Note: the PDK is modified. The flow below ran on IHP SG13G2 with a modified .lib file, in which the cells' delays, pin capacitances and power were randomly rescaled. The results are therefore not those of the original IHP SG13G2. The other PDK files (.lef, .gds, wire RC) are unchanged.

<file path="src/rtl/mul_sequencer_pkg.sv">
// mul_sequencer_pkg: shared CPU ALU decode constants and multiplier FSM states
package mul_sequencer_pkg;
   typedef enum logic [1:0] {IDLE, RUN, DONE} state_t;
   localparam logic [2:0] ALU_CTRL_AND = 3'b000;
   localparam logic [2:0] ALU_CTRL_OR  = 3'b001;
   localparam logic [2:0] ALU_CTRL_ADD = 3'b010;
   localparam logic [2:0] ALU_CTRL_SUB = 3'b110;
   localparam logic [2:0] ALU_CTRL_MUL = 3'b111;
   localparam logic [5:0] FUNCT_MUL    = 6'b011000;
endpackage

</file>
<file path="src/rtl/mul_sequencer_if.sv">
// mul_sequencer_if: EX-stage request/stall/result bundle for the multiplier
interface mul_sequencer_if #(parameter int WIDTH = 32);
   logic             start_i;
   logic             flush_i;
   logic [WIDTH-1:0] src1_i;
   logic [WIDTH-1:0] src2_i;
   logic             stall_o;
   logic             busy_o;
   logic             done_o;
   logic [WIDTH-1:0] result_o;
   modport master (output start_i, flush_i, src1_i, src2_i, input stall_o, busy_o, done_o, result_o);
   modport slave  (input start_i, flush_i, src1_i, src2_i, output stall_o, busy_o, done_o, result_o);
endinterface

</file>
<file path="src/rtl/mul_datapath.sv">
// mul_datapath: shift-add registers, one multiplier bit per step, plus held result
module mul_datapath #(parameter int WIDTH = 32) (
   input  logic             clk_i,
   input  logic             rst_i,
   input  logic             load,
   input  logic             step,
   input  logic             capture,
   input  logic [WIDTH-1:0] src1,
   input  logic [WIDTH-1:0] src2,
   output logic [WIDTH-1:0] acc,
   output logic [WIDTH-1:0] res
);
   logic [WIDTH-1:0] mcand, mplier;
   // load operands on accept, add-and-shift per step, keep result once captured
   always_ff @(posedge clk_i) begin
      if (rst_i) begin
         mcand  <= '0;
         mplier <= '0;
         acc    <= '0;
         res    <= '0;
      end else begin
         if (load) begin
            mcand  <= src1;
            mplier <= src2;
            acc    <= '0;
         end else if (step) begin
            acc    <= acc + (mplier[0] ? mcand : '0);
            mcand  <= mcand << 1;
            mplier <= mplier >> 1;
         end
         if (capture) res <= acc;
      end
   end
endmodule

</file>
<file path="src/rtl/mul_sequencer.sv">
// mul_sequencer: MUL stall controller and iteration FSM around mul_datapath
module mul_sequencer
   import mul_sequencer_pkg::*;
#(parameter int WIDTH = 32) (
   input logic           clk_i,
   input logic           rst_i,
   mul_sequencer_if.slave bus
);
   localparam int CW = (WIDTH > 1) ? $clog2(WIDTH) : 1;
   state_t state, state_n;
   logic [CW-1:0] cnt;
   logic accept, step, done, last;
   logic [WIDTH-1:0] acc, res;
   // state register
   always_ff @(posedge clk_i) begin
      if (rst_i) state <= IDLE;
      else state <= state_n;
   end
   // next state and handshake decode; flush wins over everything but reset
   always_comb begin
      accept  = state == IDLE && bus.start_i && !bus.flush_i;
      step    = state == RUN && !bus.flush_i;
      done    = state == DONE && !bus.flush_i;
      last    = cnt == CW'(WIDTH - 1);
      state_n = bus.flush_i ? IDLE :
                state == IDLE ? (accept ? RUN : IDLE) :
                state == RUN  ? (last ? DONE : RUN) : IDLE;
   end
   // iteration counter, cleared on accept
   always_ff @(posedge clk_i) begin
      if (rst_i || accept) cnt <= '0;
      else if (step) cnt <= cnt + 1'b1;
   end
   mul_datapath #(.WIDTH(WIDTH)) u_dp (
      .clk_i  (clk_i),
      .rst_i  (rst_i),
      .load   (accept),
      .step   (step),
      .capture(done),
      .src1   (bus.src1_i),
      .src2   (bus.src2_i),
      .acc    (acc),
      .res    (res)
   );
   assign bus.stall_o  = accept || state == RUN;
   assign bus.busy_o   = state == RUN;
   assign bus.done_o   = done;
   assign bus.result_o = done ? acc : res;
endmodule

</file>
<file path="src/flat_wrapper.sv">
// flat-port wrapper written by rule: the top's interface ports become plain ports
module mul_sequencer_flat import mul_sequencer_pkg::*;
#(parameter int WIDTH = 32)
  (clk_i, rst_i, bus_start_i, bus_flush_i, bus_src1_i, bus_src2_i, bus_stall_o, bus_busy_o, bus_done_o, bus_result_o);
  mul_sequencer_if #(.WIDTH(WIDTH)) bus_i ();
  input logic clk_i;
  input logic rst_i;
  input wire logic [$bits(bus_i.start_i)-1:0] bus_start_i;
  input wire logic [$bits(bus_i.flush_i)-1:0] bus_flush_i;
  input wire logic [$bits(bus_i.src1_i)-1:0] bus_src1_i;
  input wire logic [$bits(bus_i.src2_i)-1:0] bus_src2_i;
  output wire logic [$bits(bus_i.stall_o)-1:0] bus_stall_o;
  output wire logic [$bits(bus_i.busy_o)-1:0] bus_busy_o;
  output wire logic [$bits(bus_i.done_o)-1:0] bus_done_o;
  output wire logic [$bits(bus_i.result_o)-1:0] bus_result_o;
  assign bus_i.start_i = bus_start_i;
  assign bus_i.flush_i = bus_flush_i;
  assign bus_i.src1_i = bus_src1_i;
  assign bus_i.src2_i = bus_src2_i;
  assign bus_stall_o = bus_i.stall_o;
  assign bus_busy_o = bus_i.busy_o;
  assign bus_done_o = bus_i.done_o;
  assign bus_result_o = bus_i.result_o;
  mul_sequencer #(.WIDTH(WIDTH)) u_core (.clk_i(clk_i), .rst_i(rst_i), .bus(bus_i));
endmodule
</file>
<file path="config.mk">
export PLATFORM = ihp-sg13g2
export DESIGN_NAME = mul_sequencer_flat
export DESIGN_NICKNAME = d
export VERILOG_FILES = /design/src/rtl/mul_sequencer_pkg.sv /design/src/rtl/mul_sequencer_if.sv /design/src/rtl/mul_datapath.sv /design/src/rtl/mul_sequencer.sv /design/src/flat_wrapper.sv
export SDC_FILE = /design/constraint.sdc
export NUM_CORES = 1
export LEC_CHECK = 0
export BUFFER_PORTS_ARGS = -buffer_cell sg13g2_buf_2
export CAP_MARGIN = 20
export CORE_ASPECT_RATIO = 1.2
export CORE_MARGIN = 18
export CORE_UTILIZATION = 25
export DETAILED_ROUTE_END_ITERATION = 8
export LIB_FILES = /design/modified/sg13g2_stdcell_typ_1p20V_25C.lib
export SYNTH_ARGS = -nofsm -noshare
export SYNTH_HDL_FRONTEND = slang
export SYNTH_HIERARCHICAL = 1
export SYNTH_SLANG_ARGS = --single-unit
export TNS_END_PERCENT = 5
</file>
<file path="constraint.sdc">
create_clock -name clk_i -period 2.8 [get_ports clk_i]
set_input_delay 0.28 -clock clk_i [delete_from_list [all_inputs] [get_ports clk_i]]
set_output_delay 0.28 -clock clk_i [all_outputs]
set_load 0.02 [all_outputs]
</file>
<file path="ihp-sg13g2_excerpts/config.mk">
# Some lines of ihp-sg13g2/config.mk
# The design's config.mk overrides what is set with ?=.
export DONT_USE_CELLS += \
sg13g2_lgcp_1 \
sg13g2_sighold \
sg13g2_slgcp_1 \
sg13g2_dfrbp_2
export IO_PLACER_V ?= Metal2
export IO_PLACER_H ?= Metal3
export MIN_ROUTING_LAYER    ?= Metal2
export MAX_ROUTING_LAYER    ?= Metal5
</file>
<file path="ihp-sg13g2_excerpts/tech.lef">
# Some lines of ihp-sg13g2/lef/sg13g2_tech.lef
LAYER Metal2
  TYPE ROUTING ;
  DIRECTION VERTICAL ;
  PITCH 0.48 ;
  WIDTH 0.20 ;
END Metal2
LAYER Metal3
  TYPE ROUTING ;
  DIRECTION HORIZONTAL ;
  PITCH 0.42 ;
  WIDTH 0.20 ;
END Metal3
LAYER Metal4
  TYPE ROUTING ;
  DIRECTION VERTICAL ;
  PITCH 0.48 ;
  WIDTH 0.20 ;
END Metal4
LAYER Metal5
  TYPE ROUTING ;
  DIRECTION HORIZONTAL ;
  PITCH 0.42 ;
  WIDTH 0.20 ;
END Metal5
# Some lines of ihp-sg13g2/lef/sg13g2_stdcell.lef
SITE CoreSite
  CLASS CORE ;
  SIZE 0.48 BY 3.78 ;
END CoreSite
</file>
<file path="ihp-sg13g2_excerpts/setRC.tcl">
# Some lines of ihp-sg13g2/setRC.tcl
# kohm/um and pF/um, for estimates until the routed wires are extracted.
set_layer_rc -layer Metal2 -resistance 2.53519E-03 -capacitance 1.69121E-04
set_layer_rc -layer Metal3 -resistance 1.54329E-03 -capacitance 1.82832E-04
set_layer_rc -layer Metal4 -resistance 6.31424E-04 -capacitance 1.66454E-04
set_layer_rc -layer Metal5 -resistance 6.84051E-04 -capacitance 8.57431E-05
set_wire_rc -signal -resistance 2.07259E-03 -capacitance 1.73072E-04
set_wire_rc -clock -resistance 2.48603E-03 -capacitance 1.44812E-04
</file>
<file path="ihp-sg13g2_excerpts/modified/cells.lib">
/* Modified .lib (not the original IHP SG13G2 values) */
/* Excerpt of the modified library that the flow read. It holds, for a selection of cell families,
   the type with the most total area after synthesis (run 1). It also covers part of the worst setup
   path after synthesis (run 1). Delay tables are given for some arcs of that path, cut to the rows
   and columns near its slews and loads. Where several tables fit an arc's edges, the slowest sets
   its delay; tables that set no delay on this path are left out. Further tables are examples, with
   their first few index points only. Everything else is left out. */
/* /design/modified/sg13g2_stdcell_typ_1p20V_25C.lib (modified) */
library (sg13g2_stdcell_typ_1p20V_25C) {
  delay_model : table_lookup;
  capacitive_load_unit (1,pf);
  leakage_power_unit : "1pW";
  time_unit : "1ns";
  voltage_unit : "1V";
  input_threshold_pct_fall : 50;
  input_threshold_pct_rise : 50;
  nom_voltage : 1.2;
  output_threshold_pct_fall : 50;
  output_threshold_pct_rise : 50;
  slew_lower_threshold_pct_fall : 20;
  slew_lower_threshold_pct_rise : 20;
  slew_upper_threshold_pct_fall : 80;
  slew_upper_threshold_pct_rise : 80;
  power_lut_template (POWER_7x7ds1) {
    variable_1 : input_transition_time;
    variable_2 : total_output_net_capacitance;
  }
  lu_table_template (TIMING_DELAY_7x7ds1) {
    variable_1 : input_net_transition;
    variable_2 : total_output_net_capacitance;
  }
  power_lut_template (passive_POWER_7x1ds1) {
    variable_1 : input_transition_time;
  }
  cell (sg13g2_a21oi_1) {
    area : 9.072;
    cell_leakage_power : 91.5816;
    pin (Y) {
      direction : "output";
      function : "!((A1*A2)+B1)";
    }
    pin (A1) {
      direction : "input";
      capacitance : 0.00232072;
      rise_capacitance : 0.00229916;
      fall_capacitance : 0.00234228;
    }
    pin (A2) {
      direction : "input";
      capacitance : 0.00234811;
      rise_capacitance : 0.00238378;
      fall_capacitance : 0.00231243;
    }
    pin (B1) {
      direction : "input";
      capacitance : 0.00221628;
      rise_capacitance : 0.00227058;
      fall_capacitance : 0.002162;
    }
  }
  cell (sg13g2_a221oi_1) {
    area : 14.5152;
    pin (Y) {
      direction : "output";
      function : "!((A1*A2)+(B1*B2)+C1)";
      timing () {
        related_pin : "A2";
        timing_sense : negative_unate;
        timing_type : combinational;
        when : "(A1 * B1 * !B2 * !C1)";
        cell_rise (TIMING_DELAY_7x7ds1) {
          index_1 ("0.0186, 0.0966");
          index_2 ("0.001, 0.0234");
          values ( \
            "0.157766, 0.423311", \
            "0.198021, 0.465238" \
          );
        }
      }
    }
    pin (A1) {
      direction : "input";
      capacitance : 0.00228424;
      rise_capacitance : 0.00226476;
      fall_capacitance : 0.00230372;
    }
    pin (A2) {
      direction : "input";
      capacitance : 0.0023119;
      rise_capacitance : 0.00234909;
      fall_capacitance : 0.00227473;
    }
    pin (B1) {
      direction : "input";
      capacitance : 0.00225189;
      rise_capacitance : 0.00224548;
      fall_capacitance : 0.00225829;
    }
    pin (B2) {
      direction : "input";
      capacitance : 0.00232585;
      rise_capacitance : 0.00237564;
      fall_capacitance : 0.00227607;
    }
    pin (C1) {
      direction : "input";
      capacitance : 0.00219904;
      rise_capacitance : 0.00225869;
      fall_capacitance : 0.00213939;
    }
  }
  cell (sg13g2_and2_1) {
    area : 9.072;
    cell_leakage_power : 100.455;
    pin (X) {
      direction : "output";
      function : "(A*B)";
    }
    pin (A) {
      direction : "input";
      capacitance : 0.00289852;
      rise_capacitance : 0.00290058;
      fall_capacitance : 0.00289644;
    }
    pin (B) {
      direction : "input";
      capacitance : 0.00289118;
      rise_capacitance : 0.00295203;
      fall_capacitance : 0.00283032;
    }
  }
  cell (sg13g2_and4_1) {
    area : 14.5152;
    pin (X) {
      direction : "output";
      function : "(A*B*C*D)";
      timing () {
        related_pin : "C";
        timing_sense : positive_unate;
        timing_type : combinational;
        cell_rise (TIMING_DELAY_7x7ds1) {
          index_1 ("0.0186, 0.0966, 0.174");
          index_2 ("0.001, 0.0234");
          values ( \
            "0.127536, 0.205758", \
            "0.154146, 0.23264", \
            "0.174427, 0.254" \
          );
        }
      }
    }
    pin (A) {
      direction : "input";
      capacitance : 0.00270154;
      rise_capacitance : 0.0026863;
      fall_capacitance : 0.00271678;
    }
    pin (B) {
      direction : "input";
      capacitance : 0.0028452;
      rise_capacitance : 0.0028845;
      fall_capacitance : 0.00280589;
    }
    pin (C) {
      direction : "input";
      capacitance : 0.00283996;
      rise_capacitance : 0.00288987;
      fall_capacitance : 0.00279005;
    }
    pin (D) {
      direction : "input";
      capacitance : 0.00284903;
      rise_capacitance : 0.0029097;
      fall_capacitance : 0.00278835;
    }
  }
  cell (sg13g2_buf_1) {
    area : 7.2576;
    cell_leakage_power : 50.7458;
    pin (X) {
      direction : "output";
      function : "A";
    }
    pin (A) {
      direction : "input";
      capacitance : 0.0026029;
      rise_capacitance : 0.00263664;
      fall_capacitance : 0.00256916;
    }
  }
  cell (sg13g2_buf_4) {
    area : 14.5152;
    pin (X) {
      direction : "output";
      function : "A";
      timing () {
        related_pin : "A";
        timing_sense : positive_unate;
        timing_type : combinational;
        cell_rise (TIMING_DELAY_7x7ds1) {
          index_1 ("0.0186, 0.0966, 0.174");
          index_2 ("0.001, 0.0936, 0.156");
          values ( \
            "0.112672, 0.23289, 0.302885", \
            "0.178974, 0.301073, 0.370704", \
            "0.22589, 0.351921, 0.421283" \
          );
        }
      }
    }
    pin (A) {
      direction : "input";
      capacitance : 0.00425747;
      rise_capacitance : 0.00443808;
      fall_capacitance : 0.00407688;
    }
  }
  cell (sg13g2_dfrbpq_1) {
    area : 48.9888;
    cell_leakage_power : 357.361;
    pin (Q) {
      direction : "output";
      function : "IQ";
      timing () {
        related_pin : "CLK";
        timing_sense : non_unate;
        timing_type : rising_edge;
        cell_fall (TIMING_DELAY_7x7ds1) {
          index_1 ("0.0186, 0.0966");
          index_2 ("0.001, 0.0234");
          values ( \
            "0.148114, 0.200753", \
            "0.184218, 0.236979" \
          );
        }
      }
    }
    pin (CLK) {
      direction : "input";
      capacitance : 0.00229883;
      rise_capacitance : 0.00246456;
      fall_capacitance : 0.00210549;
      internal_power () {
        rise_power (passive_POWER_7x1ds1) {
          index_1 ("0.0186, 0.0966, 0.174");
          values ( \
            "0.0121515, 0.0117266, 0.0117556" \
          );
        }
      }
    }
    pin (D) {
      direction : "input";
      capacitance : 0.00117828;
      rise_capacitance : 0.00116991;
      fall_capacitance : 0.00118667;
    }
    pin (RESET_B) {
      direction : "input";
      capacitance : 0.00422193;
      rise_capacitance : 0.00423017;
      fall_capacitance : 0.00421506;
    }
    ff (IQ,IQN) {
      clear : "RESET_B'";
      clocked_on : "CLK";
      next_state : "D";
    }
  }
  cell (sg13g2_inv_1) {
    area : 5.4432;
    cell_leakage_power : 29.6115;
    pin (Y) {
      direction : "output";
      function : "!(A)";
      timing () {
        related_pin : "A";
        timing_sense : negative_unate;
        timing_type : combinational;
        cell_rise (TIMING_DELAY_7x7ds1) {
          index_1 ("0.0186, 0.0966, 0.174");
          index_2 ("0.001, 0.0234, 0.039");
          values ( \
            "0.0250889, 0.103574, 0.156327", \
            "0.0485967, 0.155402, 0.210257", \
            "0.0603403, 0.196457, 0.257709" \
          );
        }
      }
    }
    pin (A) {
      direction : "input";
      capacitance : 0.00249468;
      rise_capacitance : 0.0025397;
      fall_capacitance : 0.00244967;
    }
  }
  cell (sg13g2_mux2_1) {
    area : 18.144;
    cell_leakage_power : 120.706;
    pin (X) {
      direction : "output";
      function : "(!S*A0)+(S*A1)";
      timing () {
        related_pin : "S";
        timing_sense : negative_unate;
        timing_type : combinational;
        when : "(A0 * !A1)";
        cell_fall (TIMING_DELAY_7x7ds1) {
          index_1 ("0.0186, 0.0966");
          index_2 ("0.001, 0.0234");
          values ( \
            "0.199594, 0.294745", \
            "0.247668, 0.342716" \
          );
        }
      }
      internal_power () {
        related_pin : "S";
        rise_power (POWER_7x7ds1) {
          index_1 ("0.0186, 0.0966, 0.174");
          index_2 ("0.001, 0.0234, 0.039");
          values ( \
            "0.0108921, 0.0113488, 0.0113818", \
            "0.0107825, 0.0112161, 0.0112862", \
            "0.0107451, 0.0110937, 0.0111676" \
          );
        }
      }
    }
    pin (A0) {
      direction : "input";
      capacitance : 0.00239127;
      rise_capacitance : 0.00242779;
      fall_capacitance : 0.00235475;
    }
    pin (A1) {
      direction : "input";
      capacitance : 0.00248076;
      rise_capacitance : 0.00251713;
      fall_capacitance : 0.0024444;
    }
    pin (S) {
      direction : "input";
      capacitance : 0.00434327;
      rise_capacitance : 0.00438307;
      fall_capacitance : 0.00430347;
    }
  }
  cell (sg13g2_nand2_1) {
    area : 7.2576;
    cell_leakage_power : 60.9342;
    pin (Y) {
      direction : "output";
      function : "!(A*B)";
      internal_power () {
        related_pin : "B";
        rise_power (POWER_7x7ds1) {
          index_1 ("0.0186, 0.0966");
          index_2 ("0.001, 0.0234, 0.039");
          values ( \
            "0.00164961, 0.00177438, 0.00175351", \
            "0.0015206, 0.00165926, 0.00166365" \
          );
        }
      }
    }
    pin (A) {
      direction : "input";
      capacitance : 0.00236646;
      rise_capacitance : 0.00240066;
      fall_capacitance : 0.00233226;
    }
    pin (B) {
      direction : "input";
      capacitance : 0.00244206;
      rise_capacitance : 0.00253874;
      fall_capacitance : 0.00234536;
    }
  }
  cell (sg13g2_nand4_1) {
    area : 10.8864;
    pin (Y) {
      direction : "output";
      function : "!(A*B*C*D)";
      timing () {
        related_pin : "C";
        timing_sense : negative_unate;
        timing_type : combinational;
        cell_fall (TIMING_DELAY_7x7ds1) {
          index_1 ("0.0186, 0.0966, 0.174");
          index_2 ("0.001, 0.0234");
          values ( \
            "0.0807735, 0.262256", \
            "0.106937, 0.292844", \
            "0.125218, 0.319433" \
          );
        }
      }
    }
    pin (A) {
      direction : "input";
      capacitance : 0.00235424;
      rise_capacitance : 0.00238003;
      fall_capacitance : 0.00232846;
    }
    pin (B) {
      direction : "input";
      capacitance : 0.00246848;
      rise_capacitance : 0.00254772;
      fall_capacitance : 0.00238923;
    }
    pin (C) {
      direction : "input";
      capacitance : 0.00248384;
      rise_capacitance : 0.0025735;
      fall_capacitance : 0.00239417;
    }
    pin (D) {
      direction : "input";
      capacitance : 0.00245946;
      rise_capacitance : 0.00255944;
      fall_capacitance : 0.00235948;
    }
  }
  cell (sg13g2_nor2_1) {
    area : 7.2576;
    cell_leakage_power : 51.4126;
    pin (Y) {
      direction : "output";
      function : "!(A+B)";
      timing () {
        related_pin : "A";
        timing_sense : negative_unate;
        timing_type : combinational;
        cell_rise (TIMING_DELAY_7x7ds1) {
          index_1 ("0.0186, 0.0966, 0.174");
          index_2 ("0.001, 0.0234, 0.039");
          values ( \
            "0.0591465, 0.243813, 0.370401", \
            "0.0925109, 0.287696, 0.414711", \
            "0.11064, 0.325986, 0.454621" \
          );
        }
      }
    }
    pin (A) {
      direction : "input";
      capacitance : 0.00340556;
      rise_capacitance : 0.00337364;
      fall_capacitance : 0.00343748;
    }
    pin (B) {
      direction : "input";
      capacitance : 0.00326935;
      rise_capacitance : 0.0033519;
      fall_capacitance : 0.00318678;
    }
  }
  cell (sg13g2_o21ai_1) {
    area : 9.072;
    cell_leakage_power : 68.3856;
    pin (Y) {
      direction : "output";
      function : "!((A1+A2)*B1)";
      timing () {
        related_pin : "A1";
        timing_sense : negative_unate;
        timing_type : combinational;
        cell_fall (TIMING_DELAY_7x7ds1) {
          index_1 ("0.0186, 0.0966");
          index_2 ("0.001, 0.0234");
          values ( \
            "0.0755386, 0.230456", \
            "0.119336, 0.287785" \
          );
        }
      }
    }
    pin (A1) {
      direction : "input";
      capacitance : 0.00384357;
      rise_capacitance : 0.00394917;
      fall_capacitance : 0.00373797;
    }
    pin (A2) {
      direction : "input";
      capacitance : 0.00380828;
      rise_capacitance : 0.0040214;
      fall_capacitance : 0.00359517;
    }
    pin (B1) {
      direction : "input";
      capacitance : 0.00365898;
      rise_capacitance : 0.00376157;
      fall_capacitance : 0.00355639;
    }
  }
  cell (sg13g2_or2_1) {
    area : 9.072;
    cell_leakage_power : 72.3838;
    pin (X) {
      direction : "output";
      function : "(A+B)";
      timing () {
        related_pin : "A";
        timing_sense : positive_unate;
        timing_type : combinational;
        cell_rise (TIMING_DELAY_7x7ds1) {
          index_1 ("0.0186, 0.0966, 0.174");
          index_2 ("0.001, 0.0234, 0.039");
          values ( \
            "0.057494, 0.124788, 0.169089", \
            "0.095401, 0.163229, 0.207584", \
            "0.119847, 0.188561, 0.232875" \
          );
        }
      }
    }
    pin (A) {
      direction : "input";
      capacitance : 0.00288844;
      rise_capacitance : 0.00287738;
      fall_capacitance : 0.00289948;
    }
    pin (B) {
      direction : "input";
      capacitance : 0.00268763;
      rise_capacitance : 0.00274828;
      fall_capacitance : 0.00262697;
    }
  }
  cell (sg13g2_tiehi) {
    area : 7.2576;
    cell_leakage_power : 48.7755;
    pin (L_HI) {
      direction : "output";
      function : "1";
    }
  }
  cell (sg13g2_xnor2_1) {
    area : 14.5152;
    cell_leakage_power : 128.546;
    pin (Y) {
      direction : "output";
      function : "!(A^B)";
      timing () {
        related_pin : "A";
        timing_sense : non_unate;
        timing_type : combinational;
        cell_rise (TIMING_DELAY_7x7ds1) {
          index_1 ("0.0186, 0.0966");
          index_2 ("0.001, 0.0234");
          values ( \
            "0.0674512, 0.231155", \
            "0.101603, 0.271043" \
          );
        }
      }
    }
    pin (A) {
      direction : "input";
      capacitance : 0.00567801;
      rise_capacitance : 0.00571153;
      fall_capacitance : 0.00564449;
    }
    pin (B) {
      direction : "input";
      capacitance : 0.00513919;
      rise_capacitance : 0.00516071;
      fall_capacitance : 0.00511768;
    }
  }
}
</file>
The following results are with the modified .lib, not the original.
Word-level counts from Yosys, hierarchy flattened
Cells that the tools add are included.

cells by class
  reduce and logical (&&, ||, !) cells = 11
  add/subtract/negate cells = 2
  equality and inequality tests = 3
  mux-type cells = 10

operators with widths
  operator               number
  $mux W32               6
  $add A32 B32 Y32       1
  $mux W2                3
  $add A5 B1 Y5 const B  1
  $eq A5 B5 Y1 const B   1
  $logic_and A1 B1 Y1    4
  $reduce_or A2 Y1       2
  $eq A2 B1 Y1 const B   1
  $eq A2 B2 Y1 const B   1
  $logic_not A2 Y1       1
  $logic_or A1 B1 Y1     2
  $reduce_bool A2 Y1     1
  $logic_not A1 Y1       1
  $mux W1                1

storage, ports and cells
  register bits after elaboration = 135
  output and inout bits = 35
  input port bits = 68

Longest topological paths before layout
Gate-level depths: netlist (run 1).

  depth after elaboration = 5
  gate-level depth with buffers = 16
  depth with buffers taken out = 12

By module
The synthesis (run 1) kept the hierarchy.

by module, submodules not included
  module         area each (sq um)  cells an instance  instances  sequential area each (sq um)
  mul_datapath   15454.0            1097               1          6270.6
  mul_sequencer  1560.4             90                 1          342.9

Worst setup path before layout (run 1)
Ideal clock, no wire load.

  path type = flip-flop to flip-flop
  from = reg u_core.u_dp.mcand[2]
  to = reg u_core.u_dp.acc[30]
  library setup time = 0.122 ns
  required time = 2.678 ns
  setup slack = 0.093 ns
  buffers on the path = 4
  stages on the path, launching flop included = 17
  data arrival time = 2.585 ns
  period minus slack after synthesis = 2.707 ns
  cell sequence = dfrbpq_1 > buf_8 > o21ai_1 > o21ai_1 > a21o_1 > and4_2 > buf_8 > a221oi_1 > buf_4 > o21ai_1 > buf_4 > o21ai_1 > and4_1 > a21o_2 > nand4_1 > nand2b_2 > mux2_1

between the ends
  cells in the longest elaborated chain, start to end = 2

RTL lines
  what                    line                source
  start, declared         mul_datapath.sv:13  logic [WIDTH-1:0] mcand, mplier;
  start signal, assigned  mul_datapath.sv:23  mcand <= src1;
  start signal, assigned  mul_datapath.sv:28  mcand <= mcand << 1;
  $mux W32                mul_datapath.sv:27  acc <= acc + (mplier[0] ? mcand : '0);
  $add A32 B32 Y32        mul_datapath.sv:27
  end signal, assigned    mul_datapath.sv:27
  end, declared           mul_datapath.sv:10  output logic [WIDTH-1:0] acc,

Every way passes these cells.
A chain may end at the register's enable or synchronous reset.

Final worst setup path (run 1)
  from = reg u_core.u_dp.acc[1]
  to = reg u_core.u_dp.acc[20]

between the ends
  cells in the longest elaborated chain, start to end = 1

RTL lines
  what              line
  $add A32 B32 Y32  mul_datapath.sv:27

Every way passes these cells.

Use of the excerpt's cells after synthesis (run 1)
cells by type
  cell              number  area (sq um)
  dfrbpq_1          135     6613.5
  mux2_1            91      1651.1
  nand2_1           227     1647.5
  a21oi_1           124     1124.9
  o21ai_1           86      780.2
  buf_1             83      602.4
  nor2_1            73      529.8
  xnor2_1           32      464.5
  and2_1            29      263.1
  inv_1             33      179.6
  or2_1             14      127.0
  buf_4             7       101.6
  and4_1            6       87.1
  nand4_1           8       87.1
  a221oi_1          2       29.0
  tiehi             2       14.5
  other types (23)  235     2711.5
  total             1187    17014.4

Worst setup path after synthesis (run 1), arc by arc
Ideal clock, no wire load.

launch
  path type = flip-flop to flip-flop
  clock arrival at the launching flip-flop = 0.0000 ns

arc by arc
  cell      pins    edges       slew at the input (ns)  load capacitance (pF)  arc delay (ns)  arrival at the output (ns)
  dfrbpq_1  CLK->Q  rise->fall  0.0000                  0.0097                 0.1599          0.1599
  buf_8     A->X    fall->fall  0.0378                  0.0267                 0.1292          0.2891
  o21ai_1   A1->Y   fall->rise  0.0416                  0.0038                 0.1544          0.4435
  o21ai_1   B1->Y   rise->fall  0.1254                  0.0049                 0.1251          0.5686
  a21o_1    A1->X   fall->fall  0.0963                  0.0080                 0.1885          0.7571
  and4_2    B->X    fall->fall  0.0563                  0.0097                 0.1066          0.8638
  buf_8     A->X    fall->fall  0.0322                  0.0166                 0.1193          0.9831
  a221oi_1  A2->Y   fall->rise  0.0355                  0.0044                 0.2073          1.1904
  buf_4     A->X    rise->rise  0.1698                  0.0278                 0.2597          1.4501
  o21ai_1   A1->Y   rise->fall  0.0806                  0.0041                 0.1331          1.5832
  buf_4     A->X    fall->fall  0.0822                  0.0253                 0.1750          1.7582
  o21ai_1   A1->Y   fall->rise  0.0572                  0.0029                 0.1538          1.9119
  and4_1    C->X    rise->rise  0.1146                  0.0074                 0.1814          2.0934
  a21o_2    B1->X   rise->rise  0.0532                  0.0070                 0.1088          2.2022
  nand4_1   C->Y    rise->fall  0.0481                  0.0045                 0.1195          2.3217
  nand2b_2  B->Y    fall->rise  0.1221                  0.0044                 0.0499          2.3716
  mux2_1    S->X    rise->fall  0.0395                  0.0012                 0.2132          2.5848

at the end point
  data arrival time = 2.5848 ns
  required time = 2.6783 ns
  setup slack = 0.0934 ns

The following results are with the modified .lib, not the original.
==> flow_summary.json, run 1 <==
{
  "worstSkewPairLatency_ns": 0.53,
  "route.detailed.vias_per_inst": 5.621,
  "fin_crit_sh": 0.9913,
  "num_vias": 8926,
  "gpl_wtd_cong": 0.4950,
  "crit-reg2reg-capture": "u_core/u_dp/acc[20]",
  "finalNetCount": 1651,
  "reg2regPathDepth": 15,
  "critical_path_arrival_ns": 3.17,
  "crit_path_launch": "u_core/u_dp/acc[1]",
  "drtPass1Iterations": 5,
  "grt_util_all_layers": 0.05681,
  "floorplan.die_area_um2": 88220,
  "run_status": "complete, but fails checks",
  "crit_type": "reg -> reg",
  "drt.antenna.violating_nets": 0,
  "worstPathRequired_ns": 3.20,
  "synthDistinctLibCells": 39,
  "max-vdd-ir-drop_mv": 4.332,
  "drc_errors": 0,
  "critPathSlowestCell": "a21o_1",
  "vias_in_the_first_global_route": 8933,
  "syn_to_final_growth_pct": 31.12,
  "critPathMaxStageDelay_ns": 0.25,
  "dp.final_hpwl_um": 29410,
  "worst_hold_path_type": "in -> reg",
  "critPathMaxFanout": 6,
  "maximum_number_of_pins_on_one_net_before_global_route_repair": 17,
  "setup_slack_ns": 0.02430,
  "synthDominantCellAreaShare": 0.3887,
  "pin_count": 103,
  "fill_cell_count": 4408,
  "power.static_leakage_nw": 2394,
  "finalWorstPathRequiredPeriod_ns": 2.776,
  "clock-skew-final_ns": 0.01166,
  "tritoncts.num_buffers": 49,
  "num_rows": 75,
  "cts_max_path_buffers": 3,
  "violated_checks": "fanout limit",
  "register_area_um2": 6632,
  "num_tap_cells": 0,
  "timing.critical_path.to_type": "register",
  "post_synth_main_area_contributors": "dfrbpq_1 39%, mux2_1 9.7%, nand2_1 9.7%",
  "critPathTopFamily": "compound AO/OA/AOI/OAI gates",
  "clkTransAtPathRegs_ns": 0.03,
  "cp_launch_type": "register",
  "final-instance-count-excl-fill": 1588,
  "max-cap-violations": 0,
  "dpl_worst_slack_ns": 0.02684,
  "syn_area_per_cell_um2": 14.33,
  "rsz0062_at_grt": "true",
  "synth_cells": 1187,
  "total_wirelength_um": 38080,
  "worstPathBufferInverterCount": 4,
  "synth.yosys.warnings": 5,
  "placed_area_um2": 19020,
  "cts_num_sinks": 135,
  "timing.final.setup_violations": 0,
  "worst-r2r-setup-slack_ns": 0.02,
  "synth_area_leader_cell": "dfrbpq_1",
  "worstSetupEndpoint": "u_core/u_dp/acc[20]",
  "max_slew.worst_pin.slew_ns": 0.6211,
  "cellPowerDensity_nw_per_um2": 302.9,
  "ctsHtreeMaxLevel": 5,
  "final_max_slew_viol_count": 0,
  "number_of_placed_instances_taps_included": 1470,
  "grt_first_pass_wirelength_um": 59390,
  "yosysSeqAreaShare": 0.3887,
  "floorplan.core_area_um2": 67360,
  "die_height_um": 321.8,
  "cts.root.buffer_cell": "buf_16",
  "crit_chain": "a22oi_1 > o21ai_1 > a21o_1 > and4_2 > a221oi_1 > buf_2 > o21ai_1 > buf_2 > buf_1 > buf_1 > or3_1 > nand3_1 > a21oi_1 > xnor2_1 > nor2_1",
  "antenna_violations_before_repair": 0,
  "grt_remaining_overflow": 0,
  "routed_wl_per_cell_um": 23.98,
  "final_area_um2": 22310,
  "area_of_the_multi_input_gates_um2": 9130,
  "synth.ff_latch_count": 135,
  "synth.cell_area_um2": 17020,
  "crit_cells": 15,
  "maxSlewHeadroom": 0.7523,
  "max_clock_freq_mhz": 360.3,
  "report.final.hold_viol_count": 0,
  "start_util": 0.2526,
  "reg2reg_from": "u_core/u_dp/acc[1]",
  "drtIter0Drc": 512,
  "clock_tree_from_tritoncts": "done",
  "placement.io_buffers": 102,
  "antenna_cells": 0,
  "drive_gt1_frac": 0.1259,
  "drv_fanout": 1,
  "chip_width_um": 274.2
}
## flip-flops by register name, indices dropped and copies added (netlist names)
| name | flops |
|---|---|
| u_core/cnt | 5 |
| u_core/state | 2 |
| u_core/u_dp/mplier | 32 |
| u_core/u_dp/res | 32 |
| u_core/u_dp/mcand | 32 |
| u_core/u_dp/acc | 32 |
## how the worst min path moves through the flow
stage | start | to | slack, ns | cells after the start
final | bus_src1_i[29] | u_core/u_dp/mcand[29] | 0.04 | 3
after CTS | bus_src1_i[29] | u_core/u_dp/mcand[29] | 0.01 | 3
after global routing | bus_src1_i[29] | u_core/u_dp/mcand[29] | 0.02 | 3
after detailed placement | u_core/u_dp/res[1] | u_core/u_dp/res[1] | 0.30 | 2
after global placement | u_core/u_dp/res[19] | u_core/u_dp/res[19] | 0.30 | 2
after floorplan | u_core/cnt[4] | u_core/state[1] | 0.28 | 2
## tightest hold or removal path, delay by kind of cell
family                 cells  cell delay, ns
buffers and inverters      1            0.09
AOI/OAI and AO/OA          1            0.08
and+or+nand+nor            1            0.06
## synthesized netlist by cell type, drive strengths merged
cell and number:
mux2 94, and2 29, and4 7, a21oi 132, dfrbpq 135, nand2 228, nand4 8, or2 14
a22oi 27, nand3b 3, tiehi 2, nor2b 21, nor3 11, and3 5, xnor2 32, nor4 7
buf 112, nor2 76, or3 7, xor2 22, o21ai 86, nand3 34, nand2b 47, a221oi 2
inv 33, a21o 13
## layer usage
metal   GRT usage  wire length [um]  vias to the layer above  part of all wire
Metal1          -                 -                     4755                 -
Metal3    0.08033             14970                      238              0.39
Metal5          0                 0                        -                 0
Metal2     0.1549             21540                     3933              0.57
Metal4  0.0006371              1562                        0             0.041
## where the power goes
part	total [mW]	internal, mW	switching (mW)
registers	2.96	2.93	0.0318
logic	0.323	0.164	0.159
clock network	3.47	2.57	0.905
## through the flow
stage / hold slack, ns / power [mW] / setup TNS (ns) / utilization
finish: 0.03957 / 6.759 / 0 / 0.3312
global route: 0.02495 / 6.942 / -1.368 / 0.3312
detailed placement: 0.3024 / 3.259 / 0 / 0.2823
global placement: 0.2962 / 3.252 / 0 / 0.2822
CTS: 0.01336 / 6.797 / -0.004991 / 0.3302
floorplan: 0.2816 / 3.156 / 0 / -
## cell type report
| type | count | area share |
|---|---|---|
| multi-input combinational | 905 | 0.4092 |
| sequential | 135 | 0.2973 |
| timing repair buffer | 324 | 0.1402 |
| clock buffer | 49 | 0.09963 |
| tie | 135 | 0.04392 |
| inverter | 33 | 0.008051 |
| clock inverter | 7 | 0.001708 |
## logic make-up (layout without fill, tap and decap cells)
group,Yosys count,count (layout),share of synthesized area
DFF,135,135,0.3887
xor gates and xnor gates,54,54,0.04607
muxes,94,94,0.1006
AOI/OAI and AO/OA,260,260,0.1476
buffers and inverters,145,413,0.07433
other,2,135,0.0008531
and+or+nand+nor,497,497,0.2419
## placed cells by master, fill, tap and decap left out, types with 59 or more instances in the layout
cell             n
nor2_1          71
dfrbpq_1       125
nand2_1        227
mux2_1          91
buf_2          112
tiehi          135
o21ai_1         86
a21oi_1        124
dlygate4sd3_1   59
buf_1          149
## repair_timing
action / CTS / global route
hold endpoints to repair: 59 / 0
gates resized for setup: 1 / 15
setup endpoints to repair: 2 / 13
hold buffers: 59 / 0
setup buffers: 0 / 3
pin swaps: 0 / 22
Power figures use the tool's default switching activity.
==> run 2, diff against run 1 <==
--- a/config.mk
+++ b/config.mk
@@ -14,6 +14,5 @@
 export LIB_FILES = /design/modified/sg13g2_stdcell_typ_1p20V_25C.lib
 export SYNTH_ARGS = -nofsm -noshare
 export SYNTH_HDL_FRONTEND = slang
-export SYNTH_HIERARCHICAL = 1
 export SYNTH_SLANG_ARGS = --single-unit
 export TNS_END_PERCENT = 5
The following results are with the modified .lib, not the original.
==> run 2 against run 1 <==
The run still ends with fanout limit unresolved. Clock power about the same. Largest power group unchanged. First-iteration DRC count up 12%. Critical path type unchanged. Synthesized area down 2.3%. Via count up 4.3%. Maximum frequency down 0.23%.
==> flow_summary.json, run 2 <==
{
  "finalWorstPathRequiredPeriod_ns": 2.782,
  "max_clock_freq_mhz": 359.4,
  "num_tap_cells": 0,
  "drive_gt1_frac": 0.1302,
  "violated_checks": "fanout limit",
  "critPathMaxStageDelay_ns": 0.34,
  "max-vdd-ir-drop_mv": 5.457,
  "pin_count": 103,
  "num_rows": 74,
  "floorplan.die_area_um2": 86430,
  "drtIter0Drc": 574,
  "critical_path_arrival_ns": 3.18,
  "gpl_wtd_cong": 0.5150,
  "max_slew.worst_pin.slew_ns": 0.4200,
  "route.detailed.vias_per_inst": 5.772,
  "synthDominantCellAreaShare": 0.3979,
  "post_synth_main_area_contributors": "dfrbpq_1 40%, a21oi_1 7.8%, nand2_1 6.3%",
  "fin_crit_sh": 0.9936,
  "drv_fanout": 1,
  "critPathSlowestCell": "o21ai_1",
  "total_wirelength_um": 38680,
  "fill_cell_count": 4366,
  "die_height_um": 318.5,
  "most_frequent_standard_cell_in_the_layout_excluding_fill_and_tap_cells": "buf_1",
  "mostFrequentLayoutCells": "178 x buf_1, 145 x nand2_1, 138 x a21oi_1",
  "synth.yosys.warnings": 1,
  "post_synth_most_frequent_cells": "145 x nand2_1, 143 x a21oi_1, 135 x dfrbpq_1",
  "clkTransAtPathRegs_ns": 0.04,
  "ys_dominant_reg_cell": "dfrbpq_1",
  "chip_width_um": 271.4,
  "routed_wl_per_cell_um": 23.98,
  "final_max_slew_viol_count": 0,
  "crit_path_frequent_cell": "o21ai_1",
  "maximum_number_of_pins_on_one_net_before_global_route_repair": 17,
  "tritoncts.num_buffers": 49,
  "drc_errors": 0,
  "crit_type": "reg -> reg",
  "post-synth-top-count-cell": "nand2_1",
  "syn_to_final_growth_pct": 33.48,
  "crit_chain": "buf_8 > a21oi_2 > or4_1 > and4_1 > o21ai_1 > a22oi_1 > o21ai_1 > a22oi_1 > o21ai_1 > a221oi_1 > a21o_1 > a21oi_2",
  "synth.cell_area_um2": 16620,
  "cts.root.buffer_cell": "buf_16",
  "finalNetCount": 1676,
  "totalNegativeSetupSlack_ns": 0,
  "worst_hold_path_type": "in -> reg",
  "clock_tree_from_tritoncts": "done",
  "yosysSeqAreaShare": 0.3979,
  "syn_area_per_cell_um2": 13.92,
  "fin_total_pwr_mw": 6.734,
  "antenna_violations_before_repair": 0,
  "maxSlewHeadroom": 0.8325,
  "power.static_leakage_nw": 2302,
  "cp_launch_type": "register",
  "rsz0062_at_grt": "true",
  "timing.critical_path.to_type": "register",
  "placement.io_buffers": 102,
  "synth_cells": 1194,
  "dp.final_hpwl_um": 30060,
  "worstPathRequired_ns": 3.20,
  "antenna_cells": 0,
  "cts_max_path_buffers": 3,
  "cellPowerDensity_nw_per_um2": 303.5,
  "report.final.hold_viol_count": 0,
  "drt.antenna.violating_nets": 0,
  "grt_util_all_layers": 0.05885,
  "ctsHtreeMaxLevel": 5,
  "floorplan.core_area_um2": 65660,
  "num_vias": 9310,
  "critPathMaxFanout": 8,
  "run_status": "complete, but fails checks",
  "timing.final.setup_violations": 0,
  "cts_num_sinks": 135,
  "synth_area_leader_cell": "dfrbpq_1",
  "clock-skew-final_ns": 0.01243,
  "drtPass1Iterations": 4,
  "start_util": 0.2532,
  "grt_remaining_overflow": 0,
  "postLayoutCoreUtil": 0.3379,
  "grt_first_pass_wirelength_um": 60390,
  "synth.ff_latch_count": 135,
  "worstSkewPairLatency_ns": 0.53,
  "max-cap-violations": 0,
  "vias_in_the_first_global_route": 9082,
  "synthDistinctLibCells": 32
}
==> run 2: cell count changes after synthesis, moves of 19 or more <==
cell,before,now
a22oi_1,27,71
a21oi_1,124,143
mux2_1,91,35
nand2b_1,45,13
nand2_1,227,145
nor2_1,73,134
nor2b_1,21,73
==> run 2: worst paths after layout <==
path	from	to	slack (ns)	cells after the start
worst max-delay path	u_core.u_dp.mplier[0]	u_core.u_dp.acc[30]	0.02	12
worst min-delay path	bus_src1_i[31]	u_core.u_dp.mcand[31]	0.03	3
worst max register to register	u_core.u_dp.mplier[0]	u_core.u_dp.acc[30]	0.02	12
worst min register to register	u_core.u_dp.mplier[28]	u_core.u_dp.mplier[28]	0.30	2
==> run 2: report_power, final <==
| group | internal, mW | switching [mW] |
|---|---|---|
| Sequential | 2.93 | 0.0305 |
| Combinational | 0.138 | 0.173 |
| Clock | 2.56 | 0.895 |
==> run 2: cell families after synthesis <==
group,share of synthesized area
other,0.0004367
AND/OR/NAND/NOR,0.2489
AO/OA/AOI/OAI,0.1901
flip-flops,0.3979
multiplexers,0.03821
buffers and inverters,0.06758
XOR/XNOR,0.05677
==> run 2: repair_timing <==
action,in CTS,in global routing
setup buffers,6,5
hold buffers,31,1
gates cloned,0,0
pin swaps,12,27
resized for setup,13,24
endpoints found under the setup margin,12,26
endpoints found under the hold margin,31,1
==> run 2: area by class of cell <==
| class | count | area (um2) | share of cell area |
|---|---|---|---|
| inverter | 20 | 108.9 | 0.004907 |
| tie | 135 | 979.8 | 0.04416 |
| sequential | 135 | 6624 | 0.2986 |
| clock buffer | 49 | 2223 | 0.1002 |
| clock inverter | 7 | 38.10 | 0.001717 |
| timing repair buffer | 350 | 3266 | 0.1472 |
| multi-input combinational | 917 | 8947 | 0.4033 |
==> run 2: per-layer routing <==
metal | wire length, um | up-vias | global-route usage
Metal5 | 0 | - | 0
Metal4 | 1788 | 0 | 0.0008315
Metal3 | 16170 | 287 | 0.08888
Metal2 | 20720 | 4130 | 0.1516
Metal1 | - | 4893 | -
==> run 2: critical path: cells and delay by family (launching register included) <==
kind / cells / cell delay (ns)
buffers and inverters: 1 / 0.17
AO/OA/AOI/OAI: 9 / 1.87
AND/OR/NAND/NOR: 2 / 0.35
flip-flops: 1 / 0.26
==> run 2: through the flow <==
| stage | area [um2] | hold WS [ns] | instances | worst slack, ns |
|---|---|---|---|---|
| finish | 22190 | 0.03494 | 1613 | 0.01780 |
| global route | 22190 | 0.0001159 | 1613 | -0.1887 |
| CTS | 22040 | 0.001091 | 1607 | 0.006782 |
| global placement | 19150 | 0.2927 | 1514 | -0.09235 |
| detailed placement | 19150 | 0.2954 | 1514 | -0.1666 |
| floorplan | 17590 | 0.2800 | 1328 | 0.1761 |
